**src/rtl/sm83_alu_serial_if.sv**
```systemverilog
// Handshake and data bundle for the slice-serial SM83 ALU sequencer.
interface sm83_alu_serial_if #(
    parameter int WORD_WIDTH  = 16,
    parameter int SLICE_WIDTH = 4
);
    localparam int NSLICES = WORD_WIDTH / SLICE_WIDTH;
    localparam int IDXW    = (NSLICES > 1) ? $clog2(NSLICES) : 1;

    logic                  start;
    logic [2:0]            op;
    logic                  carry_in;
    logic [WORD_WIDTH-1:0] a;
    logic [WORD_WIDTH-1:0] b;
    logic                  busy;
    logic                  done;
    logic [WORD_WIDTH-1:0] result;
    logic                  flag_c;
    logic                  flag_h;
    logic                  flag_z;
    logic                  flag_n;
    logic [IDXW-1:0]       slice_idx;

    modport master (
        output start, op, carry_in, a, b,
        input  busy, done, result, flag_c, flag_h, flag_z, flag_n, slice_idx
    );

    modport slave (
        input  start, op, carry_in, a, b,
        output busy, done, result, flag_c, flag_h, flag_z, flag_n, slice_idx
    );
endinterface

```
**src/rtl/sm83_alu_serial.sv**
```systemverilog
// Slice-serial ALU sequencer: iterates a SLICE_WIDTH ripple-carry core over a
// WORD_WIDTH word, LSB slice first, with a registered inter-slice carry.
//
// state | meaning
// IDLE  | waiting for start, last result/flags held
// RUN   | one slice processed per edge, slice_idx selects it
// DONE  | done pulse cycle; start here is accepted back-to-back
module sm83_alu_serial #(
    parameter int WORD_WIDTH  = 16,
    parameter int SLICE_WIDTH = 4
) (
    input logic               clk,
    input logic               reset,
    sm83_alu_serial_if.slave  bus
);
    localparam int NSLICES = WORD_WIDTH / SLICE_WIDTH;
    localparam int IDXW    = (NSLICES > 1) ? $clog2(NSLICES) : 1;

    localparam logic [2:0] OP_ADD = 3'd0;
    localparam logic [2:0] OP_ADC = 3'd1;
    localparam logic [2:0] OP_SUB = 3'd2;
    localparam logic [2:0] OP_SBC = 3'd3;
    localparam logic [2:0] OP_AND = 3'd4;
    localparam logic [2:0] OP_XOR = 3'd5;
    localparam logic [2:0] OP_OR  = 3'd6;
    localparam logic [2:0] OP_CP  = 3'd7;

    typedef enum logic [1:0] {IDLE, RUN, DONE} state_t;

    state_t                state;
    logic [WORD_WIDTH-1:0] a_q;
    logic [WORD_WIDTH-1:0] b_q;
    logic [WORD_WIDTH-1:0] acc;
    logic [2:0]            op_q;
    logic                  carry_q;
    logic                  h_q;
    logic [IDXW-1:0]       idx;

    logic                   init_carry;
    logic [SLICE_WIDTH-1:0] a_sl;
    logic [SLICE_WIDTH-1:0] b_sl;
    logic [SLICE_WIDTH-1:0] slice_res;
    logic [SLICE_WIDTH:0]   sum;
    logic [WORD_WIDTH-1:0]  acc_next;
    logic                   is_sub;
    logic                   h_raw;
    logic                   last;
    logic                   fc_next;
    logic                   fh_next;

    assign bus.slice_idx = idx;

    // Carry seeded into slice 0 when an operation is accepted.
    always_comb begin
        case (bus.op)
            OP_ADC:        init_carry = bus.carry_in;
            OP_SUB, OP_CP: init_carry = 1'b1;
            OP_SBC:        init_carry = ~bus.carry_in;
            default:       init_carry = 1'b0;
        endcase
    end

    // Current slice datapath and the flags that would be latched on the final slice.
    always_comb begin
        is_sub = (op_q == OP_SUB) || (op_q == OP_SBC) || (op_q == OP_CP);
        a_sl   = a_q[idx*SLICE_WIDTH +: SLICE_WIDTH];
        b_sl   = b_q[idx*SLICE_WIDTH +: SLICE_WIDTH];
        if (is_sub)
            b_sl = ~b_sl;
        sum = {1'b0, a_sl} + {1'b0, b_sl} + {{SLICE_WIDTH{1'b0}}, carry_q};
        case (op_q)
            OP_AND:  slice_res = a_sl & b_sl;
            OP_XOR:  slice_res = a_sl ^ b_sl;
            OP_OR:   slice_res = a_sl | b_sl;
            default: slice_res = sum[SLICE_WIDTH-1:0];
        endcase
        acc_next = acc;
        acc_next[idx*SLICE_WIDTH +: SLICE_WIDTH] = slice_res;
        // With a single slice the half-carry is produced on the same edge as the carry.
        h_raw = (idx == '0) ? sum[SLICE_WIDTH] : h_q;
        last  = (idx == IDXW'(NSLICES - 1));
        case (op_q)
            OP_ADD, OP_ADC:         begin fc_next = sum[SLICE_WIDTH];  fh_next = h_raw;  end
            OP_SUB, OP_SBC, OP_CP:  begin fc_next = ~sum[SLICE_WIDTH]; fh_next = ~h_raw; end
            OP_AND:                 begin fc_next = 1'b0;              fh_next = 1'b1;   end
            default:                begin fc_next = 1'b0;              fh_next = 1'b0;   end
        endcase
    end

    // Sequencer: accept, walk the slices, then publish result and flags in one step.
    always_ff @(posedge clk or posedge reset) begin
        if (reset) begin
            state      <= IDLE;
            a_q        <= '0;
            b_q        <= '0;
            acc        <= '0;
            op_q       <= OP_ADD;
            carry_q    <= 1'b0;
            h_q        <= 1'b0;
            idx        <= '0;
            bus.busy   <= 1'b0;
            bus.done   <= 1'b0;
            bus.result <= '0;
            bus.flag_c <= 1'b0;
            bus.flag_h <= 1'b0;
            bus.flag_z <= 1'b0;
            bus.flag_n <= 1'b0;
        end else begin
            case (state)
                RUN: begin
                    carry_q <= sum[SLICE_WIDTH];
                    acc     <= acc_next;
                    if (idx == '0)
                        h_q <= sum[SLICE_WIDTH];
                    if (last) begin
                        state      <= DONE;
                        idx        <= '0;
                        bus.busy   <= 1'b0;
                        bus.done   <= 1'b1;
                        bus.result <= (op_q == OP_CP) ? a_q : acc_next;
                        bus.flag_c <= fc_next;
                        bus.flag_h <= fh_next;
                        bus.flag_z <= (acc_next == '0);
                        bus.flag_n <= is_sub;
                    end else begin
                        idx <= idx + 1'b1;
                    end
                end
                default: begin
                    bus.done <= 1'b0;
                    if (bus.start) begin
                        state    <= RUN;
                        a_q      <= bus.a;
                        b_q      <= bus.b;
                        op_q     <= bus.op;
                        carry_q  <= init_carry;
                        acc      <= '0;
                        idx      <= '0;
                        bus.busy <= 1'b1;
                    end else begin
                        state <= IDLE;
                    end
                end
            endcase
        end
    end
endmodule

```
**src/flat_wrapper.sv**
```systemverilog
// flat-port wrapper written by rule: the top's interface ports become plain ports
module sm83_alu_serial_flat 
#(
    parameter int WORD_WIDTH  = 16,
    parameter int SLICE_WIDTH = 4
)
  (clk, reset, bus_start, bus_op, bus_carry_in, bus_a, bus_b, bus_busy, bus_done, bus_result, bus_flag_c, bus_flag_h, bus_flag_z, bus_flag_n, bus_slice_idx);
  sm83_alu_serial_if #(.WORD_WIDTH(WORD_WIDTH), .SLICE_WIDTH(SLICE_WIDTH)) bus_i ();
  input logic clk;
  input logic reset;
  input wire logic [$bits(bus_i.start)-1:0] bus_start;
  input wire logic [$bits(bus_i.op)-1:0] bus_op;
  input wire logic [$bits(bus_i.carry_in)-1:0] bus_carry_in;
  input wire logic [$bits(bus_i.a)-1:0] bus_a;
  input wire logic [$bits(bus_i.b)-1:0] bus_b;
  output wire logic [$bits(bus_i.busy)-1:0] bus_busy;
  output wire logic [$bits(bus_i.done)-1:0] bus_done;
  output wire logic [$bits(bus_i.result)-1:0] bus_result;
  output wire logic [$bits(bus_i.flag_c)-1:0] bus_flag_c;
  output wire logic [$bits(bus_i.flag_h)-1:0] bus_flag_h;
  output wire logic [$bits(bus_i.flag_z)-1:0] bus_flag_z;
  output wire logic [$bits(bus_i.flag_n)-1:0] bus_flag_n;
  output wire logic [$bits(bus_i.slice_idx)-1:0] bus_slice_idx;
  assign bus_i.start = bus_start;
  assign bus_i.op = bus_op;
  assign bus_i.carry_in = bus_carry_in;
  assign bus_i.a = bus_a;
  assign bus_i.b = bus_b;
  assign bus_busy = bus_i.busy;
  assign bus_done = bus_i.done;
  assign bus_result = bus_i.result;
  assign bus_flag_c = bus_i.flag_c;
  assign bus_flag_h = bus_i.flag_h;
  assign bus_flag_z = bus_i.flag_z;
  assign bus_flag_n = bus_i.flag_n;
  assign bus_slice_idx = bus_i.slice_idx;
  sm83_alu_serial #(.WORD_WIDTH(WORD_WIDTH), .SLICE_WIDTH(SLICE_WIDTH)) u_core (.clk(clk), .reset(reset), .bus(bus_i));
endmodule
```
**config.mk**
```make
export PLATFORM = asap7
export DESIGN_NAME = sm83_alu_serial_flat
export DESIGN_NICKNAME = d
export VERILOG_FILES = /design/src/rtl/sm83_alu_serial_if.sv /design/src/rtl/sm83_alu_serial.sv /design/src/flat_wrapper.sv
export SDC_FILE = /design/constraint.sdc
export NUM_CORES = 1
export LEC_CHECK = 0
export BUFFER_PORTS_ARGS = -buffer_cell BUFx2_ASAP7_75t_R
export CAP_MARGIN = 20
export CORE_MARGIN = 2
export CORE_UTILIZATION = 61
export CORNER = BC
export DETAILED_ROUTE_END_ITERATION = 10
export PLACE_DENSITY = 0.81
export SLEW_MARGIN = 10
export SYNTH_ARGS = -nofsm -noshare
export SYNTH_HDL_FRONTEND = slang
export SYNTH_SLANG_ARGS = --single-unit
```
**constraint.sdc**
```tcl
# times in ps, capacitances in fF
create_clock -name clk -period 1070 [get_ports clk]
set_input_delay 53.5 -clock clk [delete_from_list [all_inputs] [get_ports clk]]
set_output_delay 53.5 -clock clk [all_outputs]
set_load 0.5 [all_outputs]
```
==> results of run 1 <==
[layout by cell type, fill, tap and decap left out, drive strengths merged, types with 20 or more instances in the layout]
cell type  Yosys  layout
BUF           31      78
OA21          40      40
OA211         35      35
NOR2          20      20
AND2          23      23
DFFASRHQN     78      78
INV           62      65
TIEHI          1      78
AO21          58      58
NAND2         53      53
[worst max-delay path, cell delays in order, from the launching register on]
cell and delay [ps]:
DFFASRHQNx1_ASAP7_75t_R 84, INVx2_ASAP7_75t_R 33, OA211x2_ASAP7_75t_R 40, AO21x1_ASAP7_75t_R 25
XNOR2x2_ASAP7_75t_R 24, FAx1_ASAP7_75t_R 22, INVx1_ASAP7_75t_R 17, FAx1_ASAP7_75t_R 59
AND2x2_ASAP7_75t_R 21, OR3x1_ASAP7_75t_R 20, AO221x2_ASAP7_75t_R 32, AO21x1_ASAP7_75t_R 26
AND4x1_ASAP7_75t_R 15, AND5x1_ASAP7_75t_R 18, AO32x2_ASAP7_75t_R 26
[flip-flops by register name (all words and copies together) (netlist names), 2 cells and up]
name,flops
u_core.op_q,3
u_core.a_q,16
u_core.acc,16
u_core.bus.result,16
u_core.b_q,16
u_core.bus.slice_idx,2
[metal layers]
layer | track usage, % | up-vias | routed length, µm
M1 | - | 1903 | -
M2 | 18.5 | 2858 | 505
M3 | 17.1 | 398 | 748
M4 | 2.97 | 42 | 201
M5 | 2.29 | 0 | 42
M6 | 0 | 0 | 0
M7 | 0 | - | 0
[kinds of logic (layout without fill, tap and decap cells)]
logic type	Yosys count	after routing
xor gates and xnor gates	7	7
other	1	78
and+or+nand+nor	149	149
buffers and inverters	93	143
adders and majority gates	5	5
AOI/OAI and AO/OA	180	180
DFF	78	78
[stage by stage]
step           setup WS [ps]  hold WS, ps  utilization [%]
2_1_floorplan            662         38.0                -
3_3_place_gp             580         39.3             69.5
3_5_place_dp             572         39.3             69.5
4_1_cts                  568         17.4             71.0
5_1_grt                  580         15.7             71.3
6_report                 598         18.1             71.3
[path summary, 6_finish.rpt]
kind	start	end
max	u_core.bus.slice_idx[0]	u_core.bus.flag_z
min	bus_a[8]	u_core.a_q[8]
max reg2reg	u_core.bus.slice_idx[0]	u_core.bus.flag_z
min reg2reg	u_core.bus.result[2]	u_core.bus.result[2]
max in group asynchronous	reset	u_core.acc[12]
min in group asynchronous	reset	u_core.b_q[0]
[area by class of cell]
cell class,count,share of cell area (%)
clock inverters,3,0.274
tie cells,78,4.27
inverters,62,3.47
repair buffers,67,6.50
flip-flops and latches,78,37.0
well taps,78,2.85
multi-input cells,341,43.9
clock buffers,11,1.73
==> results.ini, run 1 <==
[run_status]
outcome = complete, no violations

[placed_design]
globalplace.congestion = 0.575
total_half_perimeter_wirelength_after_legalization_and_detailed_placement_mm = 1.13
port_buffers = 62
placed_area_um2 = 77.9
placed_cells_incl_taps = 702

[sta]
count_of_final_max_slew_check_failures = 0
tightestPinTransition_ps = 118
final_min_period_over_clock_period_pct = 44.1
timing_hold_violations_final = 0
fin_setup_tns_ps = 0
maxSlewHeadroom_pct = 63.1
number_of_endpoints_failing_setup_at_the_final_stage = 0
final_period_minus_worst_setup_slack_ps = 472
fmaxAchievable_mhz = 2120
finClkSkew_ps = 3.15
rsz_0062_raised_after_global_routing = false

[logic_synthesis]
post_synth_and_or_nand_nor_area_fraction_pct = 19.6
ys_seq_area_share_pct = 42.1
post-synth-top-count-cell = DFFASRHQNx1_ASAP7_75t_R
synth_compound_gate_area_share_pct = 27.6
post_synth_fa_ha_maj_area_fraction_pct = 1.14
post-synth-top-area-cell = DFFASRHQNx1_ASAP7_75t_R
synth.area.top_cells = DFFASRHQNx1_ASAP7_75t_R (42%), AO21x1_ASAP7_75t_R (7.2%), NAND2x1_ASAP7_75t_R (6.6%), OA211x2_ASAP7_75t_R (5.8%), OA21x2_ASAP7_75t_R (5.8%)
mapped_area_um2 = 70.3
synth.yosys.warnings = 1
synth-xor-area-share_pct = 1.62
post_synth_inst_count = 513
postSynthRegisterBits = 78
ys_dominant_reg_cell = DFFASRHQNx1_ASAP7_75t_R
asyncSetResetFlopFracSynth_pct = 100
share_of_the_synthesized_area_in_the_top_cell_type_pct = 42.1
postSynthAreaPerCell_um2 = 0.137
synth.top_cells.by_count = DFFASRHQNx1_ASAP7_75t_R (78), INVx1_ASAP7_75t_R (59), AO21x1_ASAP7_75t_R (58)
synth.distinct_cells = 42
largest_family_of_logic_cells_by_synthesized_area = compound AO/OA/AOI/OAI gates

[clock_tree]
number_of_gates_given_a_new_drive_strength_after_cts = 0
clock-sinks = 78
clk-insertion-delay-late_ps = 48
htree_num_levels = 3
clock_path_buffers = 2
post_cts_hold_buffer_count = 0
postCtsSetupBuffers = 0
clkSlewWorstSetupHoldPaths_ps = 18
clock_tree_from_tritoncts = built
cts-root-buf = BUFx4_ASAP7_75t_R
cts_made_buffers = 9

[grt]
largest_net_degree_at_the_start_of_global_routing = 46
grt_overflow_total = 0
global_route_wire_length_before_repair_mm = 2.36
grt_pass1_vias = 4635
groute.usage.overall_pct = 8.37

[floorplan]
design.portCount = 63
site_rows = 39
die-area_um2 = 217
die-width_um = 14.7
effective_utilization_at_floorplan_pct = 62.7
core_region_area_um2 = 112
die-height_um = 14.7

[critical_path]
startpoint_type = flip-flop
critical_path.max_fanout = 17
arrival_ps = 515
reg2reg_depth = 14
worst-setup-path-type = flip-flop to flip-flop
cp-end-kind = flip-flop
worst_ep_required_time_ps = 1113
regToRegSetupSlack_ps = 598

[drt]
drc = 0
wl_per_cell_um = 2.09
vias = 5201
drt.antenna.violating_nets = 0
via_per_inst = 7.24
wirelength_mm = 1.50
drt_pass1_iterations = 4
dr.first_iter.drc_count = 110

[hold_path]
hold_path.class = input port to flip-flop
hold_path_depth = 2

[flow_run]
max_cap_violations = 0

[layout]
layout.area.seq_um2 = 29.6
n_antenna_cell = 0
final_net_count = 678
multi_input_area_um2 = 35.1
synthToLayoutAreaGrowth_pct = 13.7
post_layout_nonfiller_instances = 718
num-fill-cells = 640
drive_gt1_share_pct = 34.5
final_design_area_no_fill_um2 = 79.9

Power of run 1 is not shown: default switching activity piles up to over one toggle a cycle in this logic, so the estimate is an artifact.
==> run 2, diff against run 1 <==
--- a/config.mk
+++ b/config.mk
@@ -5,13 +5,14 @@
 export SDC_FILE = /design/constraint.sdc
 export NUM_CORES = 1
 export LEC_CHECK = 0
+export ABC_AREA = 1
 export BUFFER_PORTS_ARGS = -buffer_cell BUFx2_ASAP7_75t_R
 export CAP_MARGIN = 20
 export CORE_MARGIN = 2
-export CORE_UTILIZATION = 61
+export CORE_UTILIZATION = 59
 export CORNER = BC
 export DETAILED_ROUTE_END_ITERATION = 10
-export PLACE_DENSITY = 0.81
+export PLACE_DENSITY = 0.79
 export SLEW_MARGIN = 10
 export SYNTH_ARGS = -nofsm -noshare
 export SYNTH_HDL_FRONTEND = slang
==> constraint.sdc (replaced) <==
# times in ps, capacitances in fF
create_clock -name clk -period 450 [get_ports clk]
set_input_delay 22.5 -clock clk [delete_from_list [all_inputs] [get_ports clk]]
set_output_delay 22.5 -clock clk [all_outputs]
set_load 0.5 [all_outputs]
==> results.ini, run 2 <==
[run_status]
outcome = complete, no violations

[clock_tree]
cts-root-buf = BUFx4_ASAP7_75t_R
clkSlewWorstSetupHoldPaths_ps = 19
clk-insertion-delay-late_ps = 48
htree_num_levels = 3
cts_made_buffers = 9
clock-sinks = 78
number_of_gates_given_a_new_drive_strength_after_cts = 0
clock_path_buffers = 2
clock_tree_from_tritoncts = built

[layout]
n_antenna_cell = 0
drive_gt1_share_pct = 25.9
layout_common_cells = BUFx2_ASAP7_75t_R (133), NOR2x1_ASAP7_75t_R (90), DFFASRHQNx1_ASAP7_75t_R (78), TIEHIx1_ASAP7_75t_R (78), AO21x1_ASAP7_75t_R (75)
num-fill-cells = 541
post_layout_nonfiller_instances = 800
final_net_count = 759
final_design_area_no_fill_um2 = 85.8
mostFrequentLayoutCell = BUFx2_ASAP7_75t_R
synthToLayoutAreaGrowth_pct = 21.8

[placed_design]
port_buffers = 62
placed_area_um2 = 78.8
total_half_perimeter_wirelength_after_legalization_and_detailed_placement_mm = 1.11
globalplace.congestion = 0.591
placed_cells_incl_taps = 714

[drt]
drt.antenna.violating_nets = 0
wl_m4_um = 162
routed-wl-m3_um = 759
drt-m2-wl_um = 591
vias = 5325
dr.first_iter.drc_count = 157
wl_per_cell_um = 1.94
drt_pass1_iterations = 4
via_per_inst = 6.66
wirelength_mm = 1.55
drc = 0

[logic_synthesis]
postSynthRegisterBits = 78
share_of_the_synthesized_area_in_the_top_cell_type_pct = 42.0
post-synth-top-area-cell = DFFASRHQNx1_ASAP7_75t_R
postSynthAreaPerCell_um2 = 0.138
ys_seq_area_share_pct = 42.0
ys_dominant_reg_cell = DFFASRHQNx1_ASAP7_75t_R
post-synth-top-count-cell = NOR2x1_ASAP7_75t_R
asyncSetResetFlopFracSynth_pct = 100
post_synth_inst_count = 512
synth.top_cells.by_count = NOR2x1_ASAP7_75t_R (90), DFFASRHQNx1_ASAP7_75t_R (78), AO21x1_ASAP7_75t_R (75)
mapped_area_um2 = 70.5
synth.yosys.warnings = 1
synth.area.top_cells = DFFASRHQNx1_ASAP7_75t_R (42%), NOR2x1_ASAP7_75t_R (11%), AO21x1_ASAP7_75t_R (9.3%), AOI21x1_ASAP7_75t_R (5.6%), OAI21x1_ASAP7_75t_R (4.6%)
synth.distinct_cells = 31

[critical_path]
critical_path.startpoint = u_core.bus.slice_idx[0]
worstReg2RegEnd = u_core.bus.flag_z
critical_path.max_fanout = 9
worst_r2r_start = u_core.bus.slice_idx[0]
reg2reg_depth = 15
worst-setup-path-type = flip-flop to flip-flop
worst_ep_required_time_ps = 493
crit_end = u_core.bus.flag_z
cp-end-kind = flip-flop
arrival_ps = 424
regToRegSetupSlack_ps = 69
startpoint_type = flip-flop

[floorplan]
core_region_area_um2 = 114
effective_utilization_at_floorplan_pct = 61.7
site_rows = 39
die-area_um2 = 223
die-height_um = 14.9
die-width_um = 14.9
design.portCount = 63

[grt]
global_route_wire_length_before_repair_mm = 2.50
grt_overflow_total = 0
groute.usage.overall_pct = 8.42
grt_pass1_vias = 4898
largest_net_degree_at_the_start_of_global_routing = 43

[sta]
final_period_minus_worst_setup_slack_ps = 381
final_min_period_over_clock_period_pct = 84.6
finClkSkew_ps = 3.66
timing_hold_violations_final = 0
maxSlewHeadroom_pct = 58.6
rsz_0062_raised_after_global_routing = false
tightestPinTransition_ps = 132
fin_setup_tns_ps = 0
holdWs_ps = 6.47
count_of_final_max_slew_check_failures = 0
fmaxAchievable_mhz = 2630
number_of_endpoints_failing_setup_at_the_final_stage = 0

[flow_run]
max_cap_violations = 0

[power]
power.density_cell_area_nw_per_um2 = 23600
p_leak_nw = 38.9
irDropWorstVdd_uv = 9990

[hold_path]
hold_path.class = input port to async pin

==> run 2: cell count changes in the layout (fill, tap and decap cells not counted), sizes merged, moves of 19 or more <==
cell | before | now
BUF | 78 | 154
NOR2 | 20 | 94
OA21 | 40 | 2
OA211 | 35 | 0
NAND2 | 53 | 28
AOI21 | 11 | 34
OAI22 | 1 | 21
OR3 | 19 | 0
==> run 2: cell type report <==
cell class	count	area [µm²]	share of cell area, %
inverter	80	3.70	4.32
tie	78	3.41	3.98
clock buffer	13	1.62	1.89
clock inverter	2	0.175	0.204
timing repair buffer	141	10.5	12.2
sequential	78	29.6	34.5
multi-input combinational	330	34.6	40.3
tap	78	2.27	2.65
==> run 2: report_power, final <==
group          switching (mW)  internal, mW
clock                  0.0907        0.0904
sequential              0.131         0.414
combinational           0.805         0.494
==> run 2: what timing repair did <==
| item | 4_1_cts | 5_1_grt |
|---|---|---|
| hold endpoints to repair | 42 | 2 |
| setup endpoints to repair | 0 | 0 |
| hold buffers | 69 | 2 |
| setup buffers | 0 | 0 |
==> run 2: critical path, stage by stage, from the launching register on <==
cell                     delay (ps)
DFFASRHQNx1_ASAP7_75t_R          81
NAND2x2_ASAP7_75t_R              43
INVx4_ASAP7_75t_R                20
AOI22x1_ASAP7_75t_R              20
NAND2x2_ASAP7_75t_R              14
FAx1_ASAP7_75t_R                 20
INVx1_ASAP7_75t_R                17
FAx1_ASAP7_75t_R                 42
NOR2x1_ASAP7_75t_R               12
AOI21x1_ASAP7_75t_R               9
NAND2x1_ASAP7_75t_R              20
AOI21x1_ASAP7_75t_R              17
NAND3x1_ASAP7_75t_R              21
NOR2x1_ASAP7_75t_R               11
NAND3x1_ASAP7_75t_R              13
OAI21x1_ASAP7_75t_R               8
==> run 2: metrics by stage <==
step / power (mW) / utilization [%] / setup slack [ps]
floorplan: 1.70 / - / 104
global placement: 1.81 / 69.0 / 80.7
detailed placement: 1.82 / 69.0 / 75.9
CTS: 2.01 / 74.9 / 73.3
global route: 2.10 / 75.1 / 56.3
finish: 2.02 / 75.1 / 69.4
==> run 2: how the worst min path moves through the flow <==
stage / startpoint / to / slack (ps) / cells past startpoint
global placement: bus_b[8] / u_core.b_q[8] / 37 / 2
detailed placement: bus_b[8] / u_core.b_q[8] / 37 / 2
finish: reset / u_core.a_q[0] / 6 / 3
CTS: bus_a[13] / u_core.a_q[13] / 0.8 / 3
floorplan: bus_a[11] / u_core.a_q[11] / 25 / 1
global route: reset / u_core.bus.busy / 7 / 3
==> run 2: layer usage <==
metal	vias up	part of all wire [%]	GRT usage, %
M7	-	0	0
M4	39	10	2.45
M2	2921	38	19.6
M1	1998	-	-
M6	0	0	0
M3	367	49	16.8
M5	0	2.2	2.20
==> run 2: kinds of logic after synthesis <==
group	Yosys count	synth area share, %
AO/OA/AOI/OAI	175	27.1
flip-flops	78	42.0
AND/OR/NAND/NOR	150	20.8
buffers and inverters	103	8.88
XOR/XNOR	3	0.683
other	1	0.0621
adder cells (fa/ha/maj)	2	0.579
(Power assumes the default switching activity.)
==> run 3, diff against run 2 <==
--- a/config.mk
+++ b/config.mk
@@ -9,10 +9,10 @@
 export BUFFER_PORTS_ARGS = -buffer_cell BUFx2_ASAP7_75t_R
 export CAP_MARGIN = 20
 export CORE_MARGIN = 2
-export CORE_UTILIZATION = 59
+export CORE_UTILIZATION = 54
 export CORNER = BC
 export DETAILED_ROUTE_END_ITERATION = 10
-export PLACE_DENSITY = 0.79
+export PLACE_DENSITY = 0.76
 export SLEW_MARGIN = 10
 export SYNTH_ARGS = -nofsm -noshare
 export SYNTH_HDL_FRONTEND = slang
==> constraint.sdc (replaced) <==
# times in ps, capacitances in fF
create_clock -name clk -period 329 [get_ports clk]
set_input_delay 16.45 -clock clk [delete_from_list [all_inputs] [get_ports clk]]
set_output_delay 16.45 -clock clk [all_outputs]
set_load 0.5 [all_outputs]
==> results.ini, run 3 (synthesis results as in run 2) <==
[clock_tree]
clock_path_buffers = 2
cts-root-buf = BUFx4_ASAP7_75t_R
clock-sinks = 78
clock_tree_from_tritoncts = built
cts_made_buffers = 9
clkSlewWorstSetupHoldPaths_ps = 18
htree_num_levels = 3
clk-insertion-delay-late_ps = 48

[power]
sw_frac_of_total_pct = 50.2
power.density_cell_area_nw_per_um2 = 32700
irDropWorstVdd_uv = 9160
switching_power_mw = 1.46
power.clock.fraction_pct = 7.2
p_leak_nw = 41.7
cellInternalPower_mw = 1.45
combPwrFrac_pct = 67.9
sequential_share_of_power_pct = 24.9

[layout]
mostFrequentLayoutCell = BUFx2_ASAP7_75t_R
synthToLayoutAreaGrowth_pct = 26.1
num-fill-cells = 627
layout_common_cells = BUFx2_ASAP7_75t_R (136), NOR2x1_ASAP7_75t_R (87), DFFASRHQNx1_ASAP7_75t_R (78), TIEHIx1_ASAP7_75t_R (78), AO21x1_ASAP7_75t_R (75)
final_design_area_no_fill_um2 = 88.8
n_antenna_cell = 0
final_net_count = 787
drive_gt1_share_pct = 29.7
post_layout_nonfiller_instances = 832

[sta]
final_period_minus_worst_setup_slack_ps = 324
number_of_endpoints_failing_setup_at_the_final_stage = 0
rsz_0062_raised_after_global_routing = true
maxSlewHeadroom_pct = 49.0
count_of_final_max_slew_check_failures = 0
final_min_period_over_clock_period_pct = 98.5
tightestPinTransition_ps = 163
fmaxAchievable_mhz = 3090
finClkSkew_ps = 2.74
timing_hold_violations_final = 0

[placed_design]
port_buffers = 62
placed_cells_incl_taps = 730
total_half_perimeter_wirelength_after_legalization_and_detailed_placement_mm = 1.12
placed_area_um2 = 80.4
globalplace.congestion = 0.575

[drt]
wl_m4_um = 178
drt.antenna.violating_nets = 0
dr.first_iter.drc_count = 149
vias = 5380
via_per_inst = 6.47
drc = 0
wl_per_cell_um = 1.86
drt_pass1_iterations = 4
drt-m2-wl_um = 576
routed-wl-m3_um = 735
wirelength_mm = 1.54

[grt]
largest_net_degree_at_the_start_of_global_routing = 67
grt_overflow_total = 0
grt_pass1_vias = 5026
groute.usage.overall_pct = 7.84
global_route_wire_length_before_repair_mm = 2.48

[critical_path]
arrival_ps = 359
worst_path_largest_cell_delay_ps = 50
slowest_stage = DFFASRHQNx1_ASAP7_75t_R
startpoint_type = flip-flop
worst-setup-path-type = flip-flop to flip-flop
worst_ep_required_time_ps = 364
cp-end-kind = flip-flop
reg2reg_depth = 18
critical_path.max_fanout = 5
crit_chain = BUFx6f, NOR2x1, INVx1, AOI21x1, OAI21x1, NAND2x2, INVx2, FAx1, INVx1, FAx1, NOR2x1, AOI21x1, NAND2x2, AOI21x1, NAND3x1, NOR2x1, NAND3x1, OAI21x1

[floorplan]
die-height_um = 15.4
site_rows = 41
die-width_um = 15.4
die-area_um2 = 238
design.portCount = 63
core_region_area_um2 = 126
effective_utilization_at_floorplan_pct = 56.1

[flow_run]
max_cap_violations = 0

[run_status]
outcome = complete, no violations

[hold_path]
hold_path_depth = 4
hold_path.class = input port to flip-flop

run 3: layer usage:
metal	GRT usage (%)	part of all wire [%]	up-vias
M6	0	0	0
M5	2.67	3.5	0
M3	14.9	48	355
M4	2.98	12	57
M7	0	0	-
M1	-	-	2053
M2	18.0	37	2915
run 3: worst paths after layout:
check	startpoint	to	slack, ps
max	u_core.bus.slice_idx[0]	u_core.bus.flag_z	5
min	bus_a[8]	u_core.a_q[8]	4
max reg2reg	u_core.bus.slice_idx[0]	u_core.bus.flag_z	5
min reg2reg	u_core.bus.result[0]	u_core.bus.result[0]	38
max in group asynchronous	reset	u_core.bus.flag_c	249
min in group asynchronous	reset	u_core.a_q[10]	6
run 3: power groups by stage:
stage,Clock (mW),Combinational [mW],Sequential (mW)
CTS,0.209,1.86,0.719
global route,0.220,2.06,0.734
floorplan,0,1.64,0.708
detailed placement,0,1.84,0.727
finish,0.208,1.97,0.724
global placement,0,1.81,0.727
run 3: critical path: cells and delay by family (launching register included):
kind	cells	cell delay [ps]
flops	1	50
compound gates	5	66
buf+inv	4	57
fa+ha+maj	2	52
simple gates	7	85
run 3: final cells by class:
class | count | area, µm² | share of cell area, %
clock buffers | 12 | 1.14 | 1.28
inverters | 80 | 3.79 | 4.27
well taps | 82 | 2.39 | 2.69
multi-input cells | 330 | 35.1 | 39.5
flip-flops and latches | 78 | 29.6 | 33.3
tie cells | 78 | 3.41 | 3.84
clock inverters | 3 | 0.262 | 0.295
repair buffers | 169 | 13.2 | 14.9
run 3: stage by stage:
step	total power [mW]	util, %	setup TNS, ps	worst slack, ps	hold WS (ps)
final	2.91	70.8	0	4.93	3.70
after global routing	3.01	70.8	-5.77	-4.88	0.773
after CTS	2.79	69.3	0	0.328	1.56
after detailed placement	2.56	64.0	0	1.87	31.4
after global placement	2.54	64.0	0	8.98	31.2
after floorplan	2.35	-	0	0.613	19.4
run 3: what timing repair did:
item                                    CTS  global route
hold endpoints to repair                 56             0
gates resized for setup                   0            12
setup buffers                             0            16
hold buffers                             71             0
pin swaps                                 1            18
endpoints found under the setup margin    1             6
